File: src/rtl/mcalu.sv
// mcalu: iterative RV32M multiply/divide/remainder unit.
// Accepts one op at a time. The op spends 32 cycles in CALC, then the result
// is presented to writeback with a valid/stall handshake.
module mcalu (
    input  logic        clk,
    input  logic        rst,
    input  logic        exers_mcalu_issue,
    input  logic [4:0]  exers_mcalu_op,
    input  logic [6:0]  exers_robid,
    input  logic [5:0]  exers_rd,
    input  logic [31:0] exers_op1,
    input  logic [31:0] exers_op2,
    output logic        mcalu_stall,
    output logic        mcalu_valid,
    output logic [6:0]  mcalu_robid,
    output logic [5:0]  mcalu_rd,
    output logic [31:0] mcalu_result,
    input  logic        wb_mcalu_stall,
    input  logic        rob_flush
);

    localparam logic [1:0] IDLE = 2'd0;
    localparam logic [1:0] CALC = 2'd1;
    localparam logic [1:0] DONE = 2'd2;

    logic [1:0]  state_q, state_d;
    logic [5:0]  cnt_q, cnt_d;
    logic [2:0]  op_q, op_d;
    logic [6:0]  robid_q, robid_d;
    logic [5:0]  rd_q, rd_d;
    logic [31:0] opnd_q, opnd_d;
    logic [63:0] prod_q, prod_d;
    logic [31:0] rem_q, rem_d;
    logic        neg_q, neg_d;
    logic        dz_q, dz_d;
    logic [31:0] result_q, result_d;

    logic        isMcaluOp;
    logic        isMul;
    logic        signA;
    logic        signB;
    logic        negA;
    logic        negB;
    logic [31:0] absA;
    logic [31:0] absB;
    logic        issueNeg;

    logic [32:0] mulSum;
    logic [63:0] mulNext;
    logic [32:0] divShifted;
    logic        divGeq;
    logic [31:0] divSub;
    logic [31:0] remNext;
    logic [31:0] quoNext;
    logic [63:0] prodFixed;
    logic [31:0] quoFixed;
    logic [31:0] remFixed;
    logic [31:0] finalResult;

    // Decode the incoming op: which operands are signed, their magnitudes and the result sign.
    always_comb begin
        isMcaluOp = (exers_mcalu_op[4:3] == 2'b11);
        isMul     = ~exers_mcalu_op[2];
        if (isMul) begin
            signA = (exers_mcalu_op[2:0] == 3'b001) || (exers_mcalu_op[2:0] == 3'b010);
            signB = (exers_mcalu_op[2:0] == 3'b001);
        end else begin
            signA = ~exers_mcalu_op[0];
            signB = ~exers_mcalu_op[0];
        end
        negA = signA & exers_op1[31];
        negB = signB & exers_op2[31];
        absA = negA ? (~exers_op1 + 32'd1) : exers_op1;
        absB = negB ? (~exers_op2 + 32'd1) : exers_op2;
        if (isMul) begin
            issueNeg = negA ^ negB;
        end else if (!exers_mcalu_op[1]) begin
            issueNeg = negA ^ negB;
        end else begin
            issueNeg = negA;
        end
    end

    // One iteration of shift-add multiply and restoring divide, plus the sign/zero fix-up of the final step.
    always_comb begin
        mulSum     = {1'b0, prod_q[63:32]} + (prod_q[0] ? {1'b0, opnd_q} : 33'd0);
        mulNext    = {mulSum, prod_q[31:1]};

        divShifted = {rem_q, prod_q[31]};
        divGeq     = (divShifted >= {1'b0, opnd_q});
        divSub     = divShifted[31:0] - opnd_q;
        remNext    = divGeq ? divSub : divShifted[31:0];
        quoNext    = {prod_q[30:0], divGeq};

        prodFixed  = neg_q ? (~mulNext + 64'd1) : mulNext;
        quoFixed   = dz_q ? 32'hFFFF_FFFF : (neg_q ? (~quoNext + 32'd1) : quoNext);
        // With a zero divisor the remainder ends up as |op1|; the dividend-sign fix-up restores op1 exactly.
        remFixed   = neg_q ? (~remNext + 32'd1) : remNext;

        if (!op_q[2]) begin
            finalResult = (op_q == 3'b000) ? prodFixed[31:0] : prodFixed[63:32];
        end else if (!op_q[1]) begin
            finalResult = quoFixed;
        end else begin
            finalResult = remFixed;
        end
    end

    // Next-state logic: issue in IDLE, iterate in CALC, hold the result in DONE until writeback takes it.
    always_comb begin
        state_d  = state_q;
        cnt_d    = cnt_q;
        op_d     = op_q;
        robid_d  = robid_q;
        rd_d     = rd_q;
        opnd_d   = opnd_q;
        prod_d   = prod_q;
        rem_d    = rem_q;
        neg_d    = neg_q;
        dz_d     = dz_q;
        result_d = result_q;

        if (rob_flush) begin
            state_d = IDLE;
        end else begin
            case (state_q)
                IDLE: begin
                    if (exers_mcalu_issue && isMcaluOp) begin
                        op_d    = exers_mcalu_op[2:0];
                        robid_d = exers_robid;
                        rd_d    = exers_rd;
                        neg_d   = issueNeg;
                        dz_d    = (exers_op2 == 32'd0);
                        rem_d   = 32'd0;
                        cnt_d   = 6'd0;
                        if (isMul) begin
                            opnd_d = absA;
                            prod_d = {32'd0, absB};
                        end else begin
                            opnd_d = absB;
                            prod_d = {32'd0, absA};
                        end
                        state_d = CALC;
                    end
                end
                CALC: begin
                    cnt_d = cnt_q + 6'd1;
                    if (!op_q[2]) begin
                        prod_d = mulNext;
                    end else begin
                        prod_d = {32'd0, quoNext};
                        rem_d  = remNext;
                    end
                    if (cnt_q == 6'd31) begin
                        result_d = finalResult;
                        state_d  = DONE;
                    end
                end
                DONE: begin
                    if (!wb_mcalu_stall) begin
                        state_d = IDLE;
                    end
                end
                default: state_d = IDLE;
            endcase
        end
    end

    // State and datapath registers, all cleared by the asynchronous active-low reset.
    always_ff @(posedge clk or negedge rst) begin
        if (!rst) begin
            state_q  <= IDLE;
            cnt_q    <= 6'd0;
            op_q     <= 3'd0;
            robid_q  <= 7'd0;
            rd_q     <= 6'd0;
            opnd_q   <= 32'd0;
            prod_q   <= 64'd0;
            rem_q    <= 32'd0;
            neg_q    <= 1'b0;
            dz_q     <= 1'b0;
            result_q <= 32'd0;
        end else begin
            state_q  <= state_d;
            cnt_q    <= cnt_d;
            op_q     <= op_d;
            robid_q  <= robid_d;
            rd_q     <= rd_d;
            opnd_q   <= opnd_d;
            prod_q   <= prod_d;
            rem_q    <= rem_d;
            neg_q    <= neg_d;
            dz_q     <= dz_d;
            result_q <= result_d;
        end
    end

    // Outputs come straight from registers so they are stable while writeback stalls.
    always_comb begin
        mcalu_stall  = (state_q != IDLE);
        mcalu_valid  = (state_q == DONE);
        mcalu_robid  = robid_q;
        mcalu_rd     = rd_q;
        mcalu_result = result_q;
    end

endmodule

File: config.mk
export PLATFORM = asap7
export DESIGN_NAME = mcalu
export DESIGN_NICKNAME = d
export VERILOG_FILES = /design/src/rtl/mcalu.sv
export SDC_FILE = /design/constraint.sdc
export NUM_CORES = 1
export LEC_CHECK = 0
export BUFFER_PORTS_ARGS = -buffer_cell BUFx2_ASAP7_75t_R
export CORE_UTILIZATION = 46
export CORNER = BC
export CTS_CLUSTER_SIZE = 14
export DETAILED_ROUTE_END_ITERATION = 6
export PLACE_DENSITY = 0.71
export SYNTH_ARGS = -nofsm -noshare
export SYNTH_HDL_FRONTEND = slang
export SYNTH_SLANG_ARGS = --single-unit
File: constraint.sdc
# times in ps, capacitances in fF
create_clock -name clk -period 650 [get_ports clk]
set_input_delay 32.5 -clock clk [delete_from_list [all_inputs] [get_ports clk]]
set_output_delay 32.5 -clock clk [all_outputs]
set_load 0.5 [all_outputs]
==> flow_summary.yaml, run 1 <==
critical_path:
  worst-path-max-fanout: 103
  max_stage_delay_ps: 91
  crit_buf_inv: 3
  crit_path_end: "mcalu_result[31]"
  r2r_cells: 15
  crit_top_cell: "AO21x1"
  endpoint_kind: "flop"
  cp.depth: 15
  reg2reg_slack_ps: 56
  r2r_end: "mcalu_result[31]"
  startpoint: "prod_q[0]"
  cpMaxStageDelayCell: "INVx1"
  cp.required_ps: 701
  crit_family: "buffers and inverters"
  start_kind: "flop"
  r2r-start: "prod_q[0]"
  crit_path_cell_trace: "BUFx6f, INVx1, BUFx3, NAND2x1, OA21x2, AO21x1, AO21x1, XOR2x2, AND4x1, AND3x1, AND5x1, AO21x1, XOR2x2, AO21x1, AO32x1"
  crit_type: "reg2reg"
  worstPathArrival_ps: 645
drt:
  dr.pass1.iters: 5
  vias: 26520
  vias_per_cell: 8.705
  wl_m4_mm: 1.175
  m2_length_mm: 3.132
  wl_m3_mm: 4.435
  wire_per_inst_um: 2.957
  drt_iter0_markers: 786
  drcViolationCount: 0
  wl_mm: 9.006
  antenna_left: 0
finish:
  final_cells: 3046
  diodes: 0
  layout-drive-gt1-share: 0.4224
  synthToLayoutAreaGrowth_pct: 8.081
  nets: 2879
  nFillCells: 3535
die:
  dieHeight_um: 28.45
  start_util: 0.4654
  io_pins: 134
  die-area_sq_um: 809.5
  fp.dieW_um: 28.45
  fp.coreArea_sq_um: 691.6
  core.rowCount: 97
timing:
  finalSetupViolations: 0
  finalHoldViolations: 0
  rsz0062_at_grt: "no"
  clock_skew_ps: 11.19
  worst_pin_slew_ps: 394.8
  slew_viol_final: 55
  fin_crit_ps: 593.8
  slew_headroom: -0.2337
  fin_crit_sh: 0.9135
  tns_ps: 0
  fmax_mhz: 1684
  hold_slack_ps: 3.265
logic_synthesis:
  syn_area_sq_um: 321.9
  ys_seq_area_frac: 0.2191
  ys_ff_latch: 186
  synth_area_leader_cell: "DFFASRHQNx1"
  ys_warn_count: 1
  synth_flop_cell: "DFFASRHQNx1"
  ys_top_cells_by_count: "280 x XNOR2x2, 217 x AO21x1, 212 x BUFx2, 188 x INVx1, 186 x DFFASRHQNx1"
  post-synth-top-area-fraction: 0.2191
  synth_cell_types: 41
  synthCells: 2592
  synthArstFlopShare: 1.000
  synth_area_leaders: "DFFASRHQNx1 22%, XNOR2x2 14%, AO21x1 5.9%"
  syn_area_per_cell_sq_um: 0.1242
  yosysMostFrequentCell: "XNOR2x2"
clock_tree:
  cts_resized: 0
  cts_hold_buf: 53
  cts_made_buffers: 17
  root_buffer: "BUFx8"
  clk_latency_ps: 69
  cts_setup_buffers: 0
  tritoncts: "done"
  h-tree-depth: 4
  cts.clk_slew.worst_paths_ps: 13
  cts_buffer_depth: 2
  cts.sinks: 186
pwr:
  powerDensity_nw_per_um2: 12590
  switching_power_mw: 1.962
  seqPwrFrac: 0.187
  switching_share: 0.4480
  internal_power_mw: 2.417
  peakVddDrop_mv: 4.247
  pwr-share-clk: 0.124
  cellLeakagePower_nw: 219.1
  p_comb_frac: 0.688
global_routing:
  overflow: 0
  grt_pass1_wl_mm: 13.10
  first_global_vias: 22680
  grt_start_max_net_pins: 109
  track_usage: 0.1311
flow_run:
  maxCapViolations: 0
place:
  dp_hpwl_mm: 6.890
  io_buffer_count: 133
  routabilityCongestion: 0.6398
  dp.cells: 2959
status:
  violations: "slew limit"
  outcome: "finished, violations left"
min_path:
  worstHoldPathType: "in2reg"
## worst min-delay path by stage
stage,from,to,cells after the start
floorplan,rst,cnt_q[0],0
global placement,mcalu_result[8],mcalu_result[8],1
detailed placement,mcalu_result[16],mcalu_result[16],1
CTS,exers_op1[22],opnd_q[22],4
global route,exers_op1[22],opnd_q[22],4
finish,exers_op1[22],opnd_q[22],4
## flip-flops by register name, indices dropped and copies added, names as in the netlist
register      count
state_q           2
mcalu_rd          6
op_q              3
neg_q             1
cnt_q             6
prod_q           64
rem_q            32
mcalu_robid       7
opnd_q           32
mcalu_result     32
dz_q              1
## metal layers
metal	track usage	share of wire
M2	0.3042	0.35
M3	0.2658	0.49
M4	0.03895	0.13
M5	0.03033	0.028
M6	0	0.00011
M7	0.0004861	0.00044
## power groups by stage
stage               logic [mW]  clock network, mW  registers, mW
global placement          2.92                  0          0.815
CTS                       2.96              0.547          0.812
finish                    3.01              0.545          0.820
floorplan                 2.79                  0          0.631
global route              3.08              0.562          0.830
detailed placement        2.94                  0          0.821
## area by class of cell
| type | instances | area, sq um | share of cell area |
|---|---|---|---|
| well taps | 243 | 7.086 | 0.02037 |
| flip-flops and latches | 186 | 70.51 | 0.2027 |
| inverters | 188 | 8.252 | 0.02372 |
| clock buffers | 17 | 5.307 | 0.01526 |
| clock inverters | 15 | 5.161 | 0.01484 |
| multi-input cells | 2003 | 227.5 | 0.6539 |
| repair buffers | 208 | 15.97 | 0.04589 |
| tie cells | 186 | 8.136 | 0.02339 |
## worst reg2reg max path: stages, from the launching register on
cell         delay (ps)
DFFASRHQNx1          45
BUFx6f               28
INVx1               189
BUFx3                33
NAND2x1              10
OA21x2               17
AO21x1               27
AO21x1               27
XOR2x2               34
AND4x1               32
AND3x1               31
AND5x1               35
AO21x1               16
XOR2x2               26
AO21x1               13
AO32x1               18
## through the flow
stage          total power, mW  setup slack (ps)  utilization  area, sq um
4_1_cts                  4.320             107.9       0.5025        347.5
3_3_place_gp             3.735             114.5       0.4818        333.2
3_5_place_dp             3.759             109.5       0.4818        333.2
5_1_grt                  4.469             67.02       0.5030        347.9
2_1_floorplan            3.421             50.27            -        330.0
6_report                 4.379             56.23       0.5030        347.9
## placed cells by master, fill, tap and decap left out, types with 18 or more instances in the layout
master         n
TIEHIx1      186
BUFx2        186
DFFASRHQNx1  186
OR2x2         68
AND3x1        98
AND2x2       175
AO221x1       23
OR5x1         20
AND4x1        49
AO21x1       217
OR3x1        123
AOI21x1       46
XOR2x2        47
OA211x2      136
XNOR2x2      280
OAI21x1       43
NAND2x1      166
OAI22x1       73
AO22x1        22
OA21x2       173
AND5x1        18
NOR2x1        56
INVx1        186
OR4x1         43
## logic make-up after synthesis
| group | count (synthesis) | synth area share |
|---|---|---|
| and+or+nand+nor | 830 | 0.2364 |
| AOI/OAI and AO/OA | 827 | 0.2992 |
| buffers and inverters | 402 | 0.07410 |
| xor gates and xnor gates | 327 | 0.1629 |
| DFF | 186 | 0.2191 |
| adders and majority gates | 19 | 0.008199 |
| other | 1 | 0.0001359 |
(Power assumes the default switching activity.)
==> inputs of run 2 (changes only) <==
--- a/config.mk
+++ b/config.mk
@@ -5,6 +5,7 @@
 export SDC_FILE = /design/constraint.sdc
 export NUM_CORES = 1
 export LEC_CHECK = 0
+export ABC_AREA = 1
 export BUFFER_PORTS_ARGS = -buffer_cell BUFx2_ASAP7_75t_R
 export CORE_UTILIZATION = 46
 export CORNER = BC
==> run 2 against run 1 <==
Effect of this change: the flow now finishes without violations; largest power group unchanged; clock power is 9.2% lower; largest cell class unchanged; hold slack better by 0.63 ps; routed wire length is 8.1% higher; total power is 39% lower; utilization hardly changed; setup slack better by 65 ps; register-to-register slack better by 65 ps; sequential share of layout area is 0.78 points lower; sequential power is 37% lower; critical endpoint is now mcalu_result[30]; non-clock buffer count is 11 lower.
==> flow_summary.yaml, run 2 <==
status:
  outcome: "finished clean"
critical_path:
  r2r_cells: 23
  crit_buf_inv: 4
  crit_family: "simple AND/OR/NAND/NOR gates"
  crit_path_end: "mcalu_result[30]"
  cp.depth: 23
  worstPathArrival_ps: 576
  endpoint_kind: "flop"
  start_kind: "flop"
  crit_path_cell_trace: "INVx2, NAND2x2, NAND2x2, NOR2x2, INVx2, NOR2x2, INVx3, NOR2x2, AND2x4, OAI21x1, NAND2x2, OAI21x1, NAND2x1, INVx1, NOR2x1, NAND2x1, NOR2x1, NAND2x1, OAI21x1, NAND2x1, AOI21x1, OAI21x1, OAI21x1"
  r2r_end: "mcalu_result[30]"
  reg2reg_slack_ps: 121
  crit_type: "reg2reg"
  r2r-start: "opnd_q[19]"
  cp.required_ps: 697
  cpMaxStageDelayCell: "NAND2x2"
  max_stage_delay_ps: 81
  worst-path-max-fanout: 29
  crit_top_cell: "OAI21x1"
  startpoint: "opnd_q[19]"
finish:
  nFillCells: 3867
  layout.area.seq_sq_um: 70.51
  synthToLayoutAreaGrowth_pct: 8.299
  regMostFlops: "prod_q"
  diodes: 0
  largest_reg_flops: 64
  final_common_cell: "INVx1"
  multi_input_area_sq_um: 231.7
  nets: 3277
  layout_common_cells: "442 x INVx1, 338 x NAND2x1, 306 x NOR2x1, 230 x AO21x1, 198 x OAI21x1"
  layout-drive-gt1-share: 0.2537
place:
  dp_hpwl_mm: 7.848
  routabilityCongestion: 0.6443
  io_buffer_count: 133
drt:
  vias: 27530
  drcViolationCount: 0
  vias_per_cell: 7.982
  antenna_left: 0
  dr.pass1.iters: 5
  wl_mm: 9.735
  drt_iter0_markers: 589
  wire_per_inst_um: 2.823
logic_synthesis:
  ys_top_cells_by_count: "443 x INVx1, 338 x NAND2x1, 306 x NOR2x1, 230 x AO21x1, 198 x OAI21x1"
  synth-xor-area-share: 0.09215
  synthArstFlopShare: 1.000
  synth_fa_ha_area_frac: 0.002007
  synthSimpleGateAreaFrac: 0.2964
  ys_ff_latch: 186
  synth_area_leader_cell: "DFFASRHQNx1"
  ys_warn_count: 1
  synth_compound_area_frac: 0.3028
  synth_flop_cell: "DFFASRHQNx1"
  syn_area_per_cell_sq_um: 0.1144
  ys_seq_area_frac: 0.2110
  yosysMostFrequentCell: "INVx1"
  synth_area_leaders: "DFFASRHQNx1 21%, NAND2x1 8.8%, NOR2x1 8.0%"
  synth_comb_area_leader: "compound AO/OA/AOI/OAI gates"
  synth_cell_types: 49
  syn_area_sq_um: 334.2
  post-synth-top-area-fraction: 0.2110
  synthCells: 2921
timing:
  finalHoldViolations: 0
  fmax_mhz: 1890
  rsz0062_at_grt: "no"
  clock_skew_ps: 8.094
  fin_crit_sh: 0.8139
  finalSetupViolations: 0
  slew_viol_final: 0
  fin_crit_ps: 529.0
  tns_ps: 0
  hold_slack_ps: 3.892
  worst_pin_slew_ps: 289.7
  slew_headroom: 0.09455
die:
  start_util: 0.4649
  fp.coreArea_sq_um: 718.8
  io_pins: 134
  core.rowCount: 99
  fp.dieW_um: 28.95
  die-area_sq_um: 838.2
  dieHeight_um: 28.95
pwr:
  powerDensity_nw_per_um2: 7419
  peakVddDrop_mv: 2.915
  total_power_mw: 2.685
  cellLeakagePower_nw: 215.9
global_routing:
  grt_pass1_wl_mm: 13.97
  overflow: 0
  track_usage: 0.1374
  grt_start_max_net_pins: 84
  first_global_vias: 23130
clock_tree:
  cts.sinks: 186
  tritoncts: "done"
  h-tree-depth: 4
  root_buffer: "BUFx8"
  cts_made_buffers: 17
  clk_latency_ps: 67
  cts_resized: 0
  cts.clk_slew.worst_paths_ps: 13
  cts_buffer_depth: 2
min_path:
  worstHoldPathType: "in2reg"
  hold_depth: 3
flow_run:
  maxCapViolations: 0
## run 2: cell count changes in the layout (fill, tap and decap cells not counted), moves of 85 or more
| cell | change |
|---|---|
| NOR2x1 | +250 |
| OR3x1 | -116 |
| INVx1 | +256 |
| OA211x2 | -110 |
| NAND2x1 | +172 |
| XOR2x2 | +85 |
| OAI21x1 | +155 |
| XNOR2x2 | -232 |
| AOI21x1 | +97 |
## run 2: cell families (layout without fill, tap and decap cells)
logic type | count (synthesis) | count (layout)
AO/OA/AOI/OAI | 908 | 908
XOR/XNOR | 191 | 191
adder cells (fa/ha/maj) | 4 | 4
buffers and inverters | 602 | 697
flip-flops | 186 | 186
other | 1 | 186
AND/OR/NAND/NOR | 1029 | 1029
## run 2: worst min-delay path, delay by kind of cell
kind	cells	cell delay, ps
buf+inv	1	12
xor+xnor	1	21
compound gates	1	15
## run 2: worst min-delay path by stage
stage	from	to	slack (ps)
after floorplan	rst	cnt_q[0]	16
after global placement	mcalu_result[17]	mcalu_result[17]	39
after detailed placement	mcalu_result[17]	mcalu_result[17]	39
after CTS	exers_op2[5]	opnd_q[5]	0.2
after global routing	exers_op2[26]	opnd_q[26]	0.7
final	exers_op2[26]	opnd_q[26]	4
## run 2: repair_timing
item                      in CTS  in global routing
hold buffers                  47                  0
hold endpoints to repair      83                  0
setup buffers                  0                  0
## run 2: report_power, final
group	internal [mW]	switching [mW]	total [mW]
Clock	0.279	0.216	0.495
Sequential	0.418	0.101	0.519
Combinational	0.689	0.982	1.67
Total	1.39	1.30	2.69
## run 2: per-layer routing
| metal | global-route usage | share of wire | routed length [um] |
|---|---|---|---|
| M2 | 0.3235 | 0.35 | 3417 |
| M5 | 0.02693 | 0.025 | 241 |
| M3 | 0.2741 | 0.48 | 4678 |
| M7 | 0 | 0 | 0 |
| M4 | 0.04374 | 0.14 | 1373 |
| M6 | 0.003103 | 0.0026 | 25 |
## run 2: stage by stage
stage	worst slack [ps]	instances	utilization	instance area, sq um
6_report	121.0	3449	0.5034	361.9
5_1_grt	116.0	3449	0.5034	361.9
4_1_cts	139.3	3449	0.5034	361.9
3_5_place_dp	148.4	3370	0.4865	349.7
3_3_place_gp	155.9	3370	0.4865	349.7
2_1_floorplan	245.2	3106	-	342.3
## run 2: final cells by class
cell class / count / share of cell area
well taps: 248 / 0.01998
repair buffers: 197 / 0.04061
clock buffers: 21 / 0.01648
clock inverters: 11 / 0.007655
tie cells: 186 / 0.02248
inverters: 468 / 0.05773
flip-flops and latches: 186 / 0.1948
multi-input cells: 2132 / 0.6402
==> inputs of run 3 (changes only) <==
--- a/config.mk
+++ b/config.mk
@@ -5,13 +5,13 @@
 export SDC_FILE = /design/constraint.sdc
 export NUM_CORES = 1
 export LEC_CHECK = 0
-export ABC_AREA = 1
+export ABC_AREA = 0
 export BUFFER_PORTS_ARGS = -buffer_cell BUFx2_ASAP7_75t_R
 export CORE_UTILIZATION = 46
 export CORNER = BC
 export CTS_CLUSTER_SIZE = 14
 export DETAILED_ROUTE_END_ITERATION = 6
-export PLACE_DENSITY = 0.71
+export PLACE_DENSITY = 0.73
 export SYNTH_ARGS = -nofsm -noshare
 export SYNTH_HDL_FRONTEND = slang
 export SYNTH_SLANG_ARGS = --single-unit
==> constraint.sdc (replaced) <==
# times in ps, capacitances in fF
create_clock -name clk -period 470 [get_ports clk]
set_input_delay 23.5 -clock clk [delete_from_list [all_inputs] [get_ports clk]]
set_output_delay 23.5 -clock clk [all_outputs]
set_load 0.5 [all_outputs]
==> run 3 against run 2 <==
Effect of this change: total power grew 130%; critical path depth shrank 7; fmax grew 14%; via count shrank 0.58%; sequential cell count is the same; clock skew grew 6.1 ps; largest power group unchanged.
==> flow_summary.yaml, run 3 (synthesis results as in run 1) <==
min_path:
  hold_end: "opnd_q[23]"
  worstHoldPathType: "in2reg"
  worstHoldStart: "exers_op1[23]"
  hold_depth: 4
critical_path:
  worst-path-max-fanout: 58
  start_kind: "flop"
  r2r-start: "prod_q[0]"
  r2r_end: "mcalu_result[31]"
  cp.required_ps: 519
  r2r_cells: 16
  endpoint_kind: "flop"
  reg2reg_slack_ps: 6
  worstPathArrival_ps: 513
  crit_type: "reg2reg"
die:
  core.rowCount: 97
  start_util: 0.4654
  die-area_sq_um: 809.5
  fp.dieW_um: 28.45
  io_pins: 134
  fp.coreArea_sq_um: 691.6
  dieHeight_um: 28.45
clock_tree:
  tritoncts: "done"
  root_buffer: "BUFx8"
  cts.clk_slew.worst_paths_ps: 13
  cts.sinks: 186
  cts_made_buffers: 17
  h-tree-depth: 4
  clk_latency_ps: 71
  cts_buffer_depth: 2
pwr:
  cellLeakagePower_nw: 231.2
  powerDensity_nw_per_um2: 17340
  peakVddDrop_mv: 6.261
finish:
  layout-drive-gt1-share: 0.4562
  layout_common_cells: "280 x XNOR2x2, 227 x BUFx2, 215 x AO21x1, 186 x DFFASRHQNx1, 186 x TIEHIx1"
  fin_util: 0.5213
  diodes: 0
  regMostFlops: "prod_q"
  synthToLayoutAreaGrowth_pct: 11.99
  nets: 3024
  largest_reg_flops: 64
  final_common_cell: "XNOR2x2"
status:
  outcome: "finished clean"
timing:
  clock_skew_ps: 14.20
  tns_ps: 0
  slew_headroom: 0.3147
  slew_viol_final: 0
  finalSetupViolations: 0
  finalHoldViolations: 0
  fin_crit_sh: 0.9881
  worst_pin_slew_ps: 219.3
  fin_crit_ps: 464.4
  fmax_mhz: 2153
drt:
  dr.pass1.iters: 6
  vias_per_cell: 8.578
  vias: 27370
  wire_per_inst_um: 2.872
  drt_iter0_markers: 840
  antenna_left: 0
  drcViolationCount: 0
  wl_mm: 9.166
global_routing:
  first_global_vias: 23640
  overflow: 0
  grt_start_max_net_pins: 70
  track_usage: 0.1337
  grt_pass1_wl_mm: 13.47
flow_run:
  maxCapViolations: 0
place:
  io_buffer_count: 133
  dp_hpwl_mm: 7.130
  routabilityCongestion: 0.6408
-- run 3: worst max path at each step --
| stage | from | end | cells after the start |
|---|---|---|---|
| 2_1_floorplan | prod_q[0] | mcalu_result[31] | 23 |
| 6_report | prod_q[0] | mcalu_result[31] | 16 |
| 3_3_place_gp | prod_q[0] | mcalu_result[28] | 17 |
| 5_1_grt | prod_q[0] | mcalu_result[29] | 18 |
| 4_1_cts | prod_q[0] | mcalu_result[29] | 18 |
| 3_5_place_dp | prod_q[0] | mcalu_result[28] | 17 |
-- run 3: area by class of cell --
| cell class | instances | area, sq um |
|---|---|---|
| clock inverter | 15 | 4.447 |
| multi-input combinational | 2003 | 228.5 |
| sequential | 186 | 70.51 |
| tap | 243 | 7.086 |
| clock buffer | 17 | 5.307 |
| timing repair buffer | 353 | 28.27 |
| fill | 3449 | 331.1 |
| tie | 186 | 8.136 |
| inverter | 188 | 8.281 |
-- run 3: metrics by stage --
stage / instance area [sq um] / cells / hold WS [ps] / setup WS [ps] / total power, mW
6_report: 360.5 / 3191 / 8.828 / 5.610 / 6.252
5_1_grt: 360.5 / 3191 / 6.127 / -0.5864 / 6.392
4_1_cts: 359.8 / 3185 / 1.153 / 0.8009 / 6.173
3_5_place_dp: 342.8 / 3056 / 38.40 / 5.318 / 5.415
3_3_place_gp: 342.8 / 3056 / 38.23 / 6.303 / 5.372
2_1_floorplan: 332.0 / 2777 / 6.597 / -37.14 / 4.776
-- run 3: power by group --
part	total, mW	internal [mW]	switching (mW)	leakage, nW
clock network	0.721	0.375	0.346	7.63
logic	4.53	2.38	2.15	202
registers	1.00	0.727	0.277	21.2
-- run 3: metal layers --
metal / wire length (um) / vias up / track usage
M7: 0 / - / 0
M4: 1220 / 173 / 0.04269
M3: 4586 / 2281 / 0.2780
M1: - / 9682 / -
M2: 3109 / 15230 / 0.2997
M5: 249 / 2 / 0.03078
M6: 0 / 0 / 0
-- run 3: critical path, stage by stage, from the launching register on --
cell         delay [ps]
DFFASRHQNx1          49
BUFx10               26
BUFx10               30
OR2x2                27
OA33x2               29
AND2x2               18
OA211x2              26
OA21x2               17
AO21x2               21
OR3x1                20
AO32x1               24
XOR2x2               31
AND5x2               31
AO21x1               15
XOR2x2               24
AO21x1               12
AO32x1               18
-- run 3: repair_timing --
action	CTS	global route
setup buffers	1	6
setup endpoints to repair	6	9
gates cloned	1	0
endpoints found under the hold margin	80	0
pin swaps	1	8
hold buffers	95	0
resized for setup	4	7
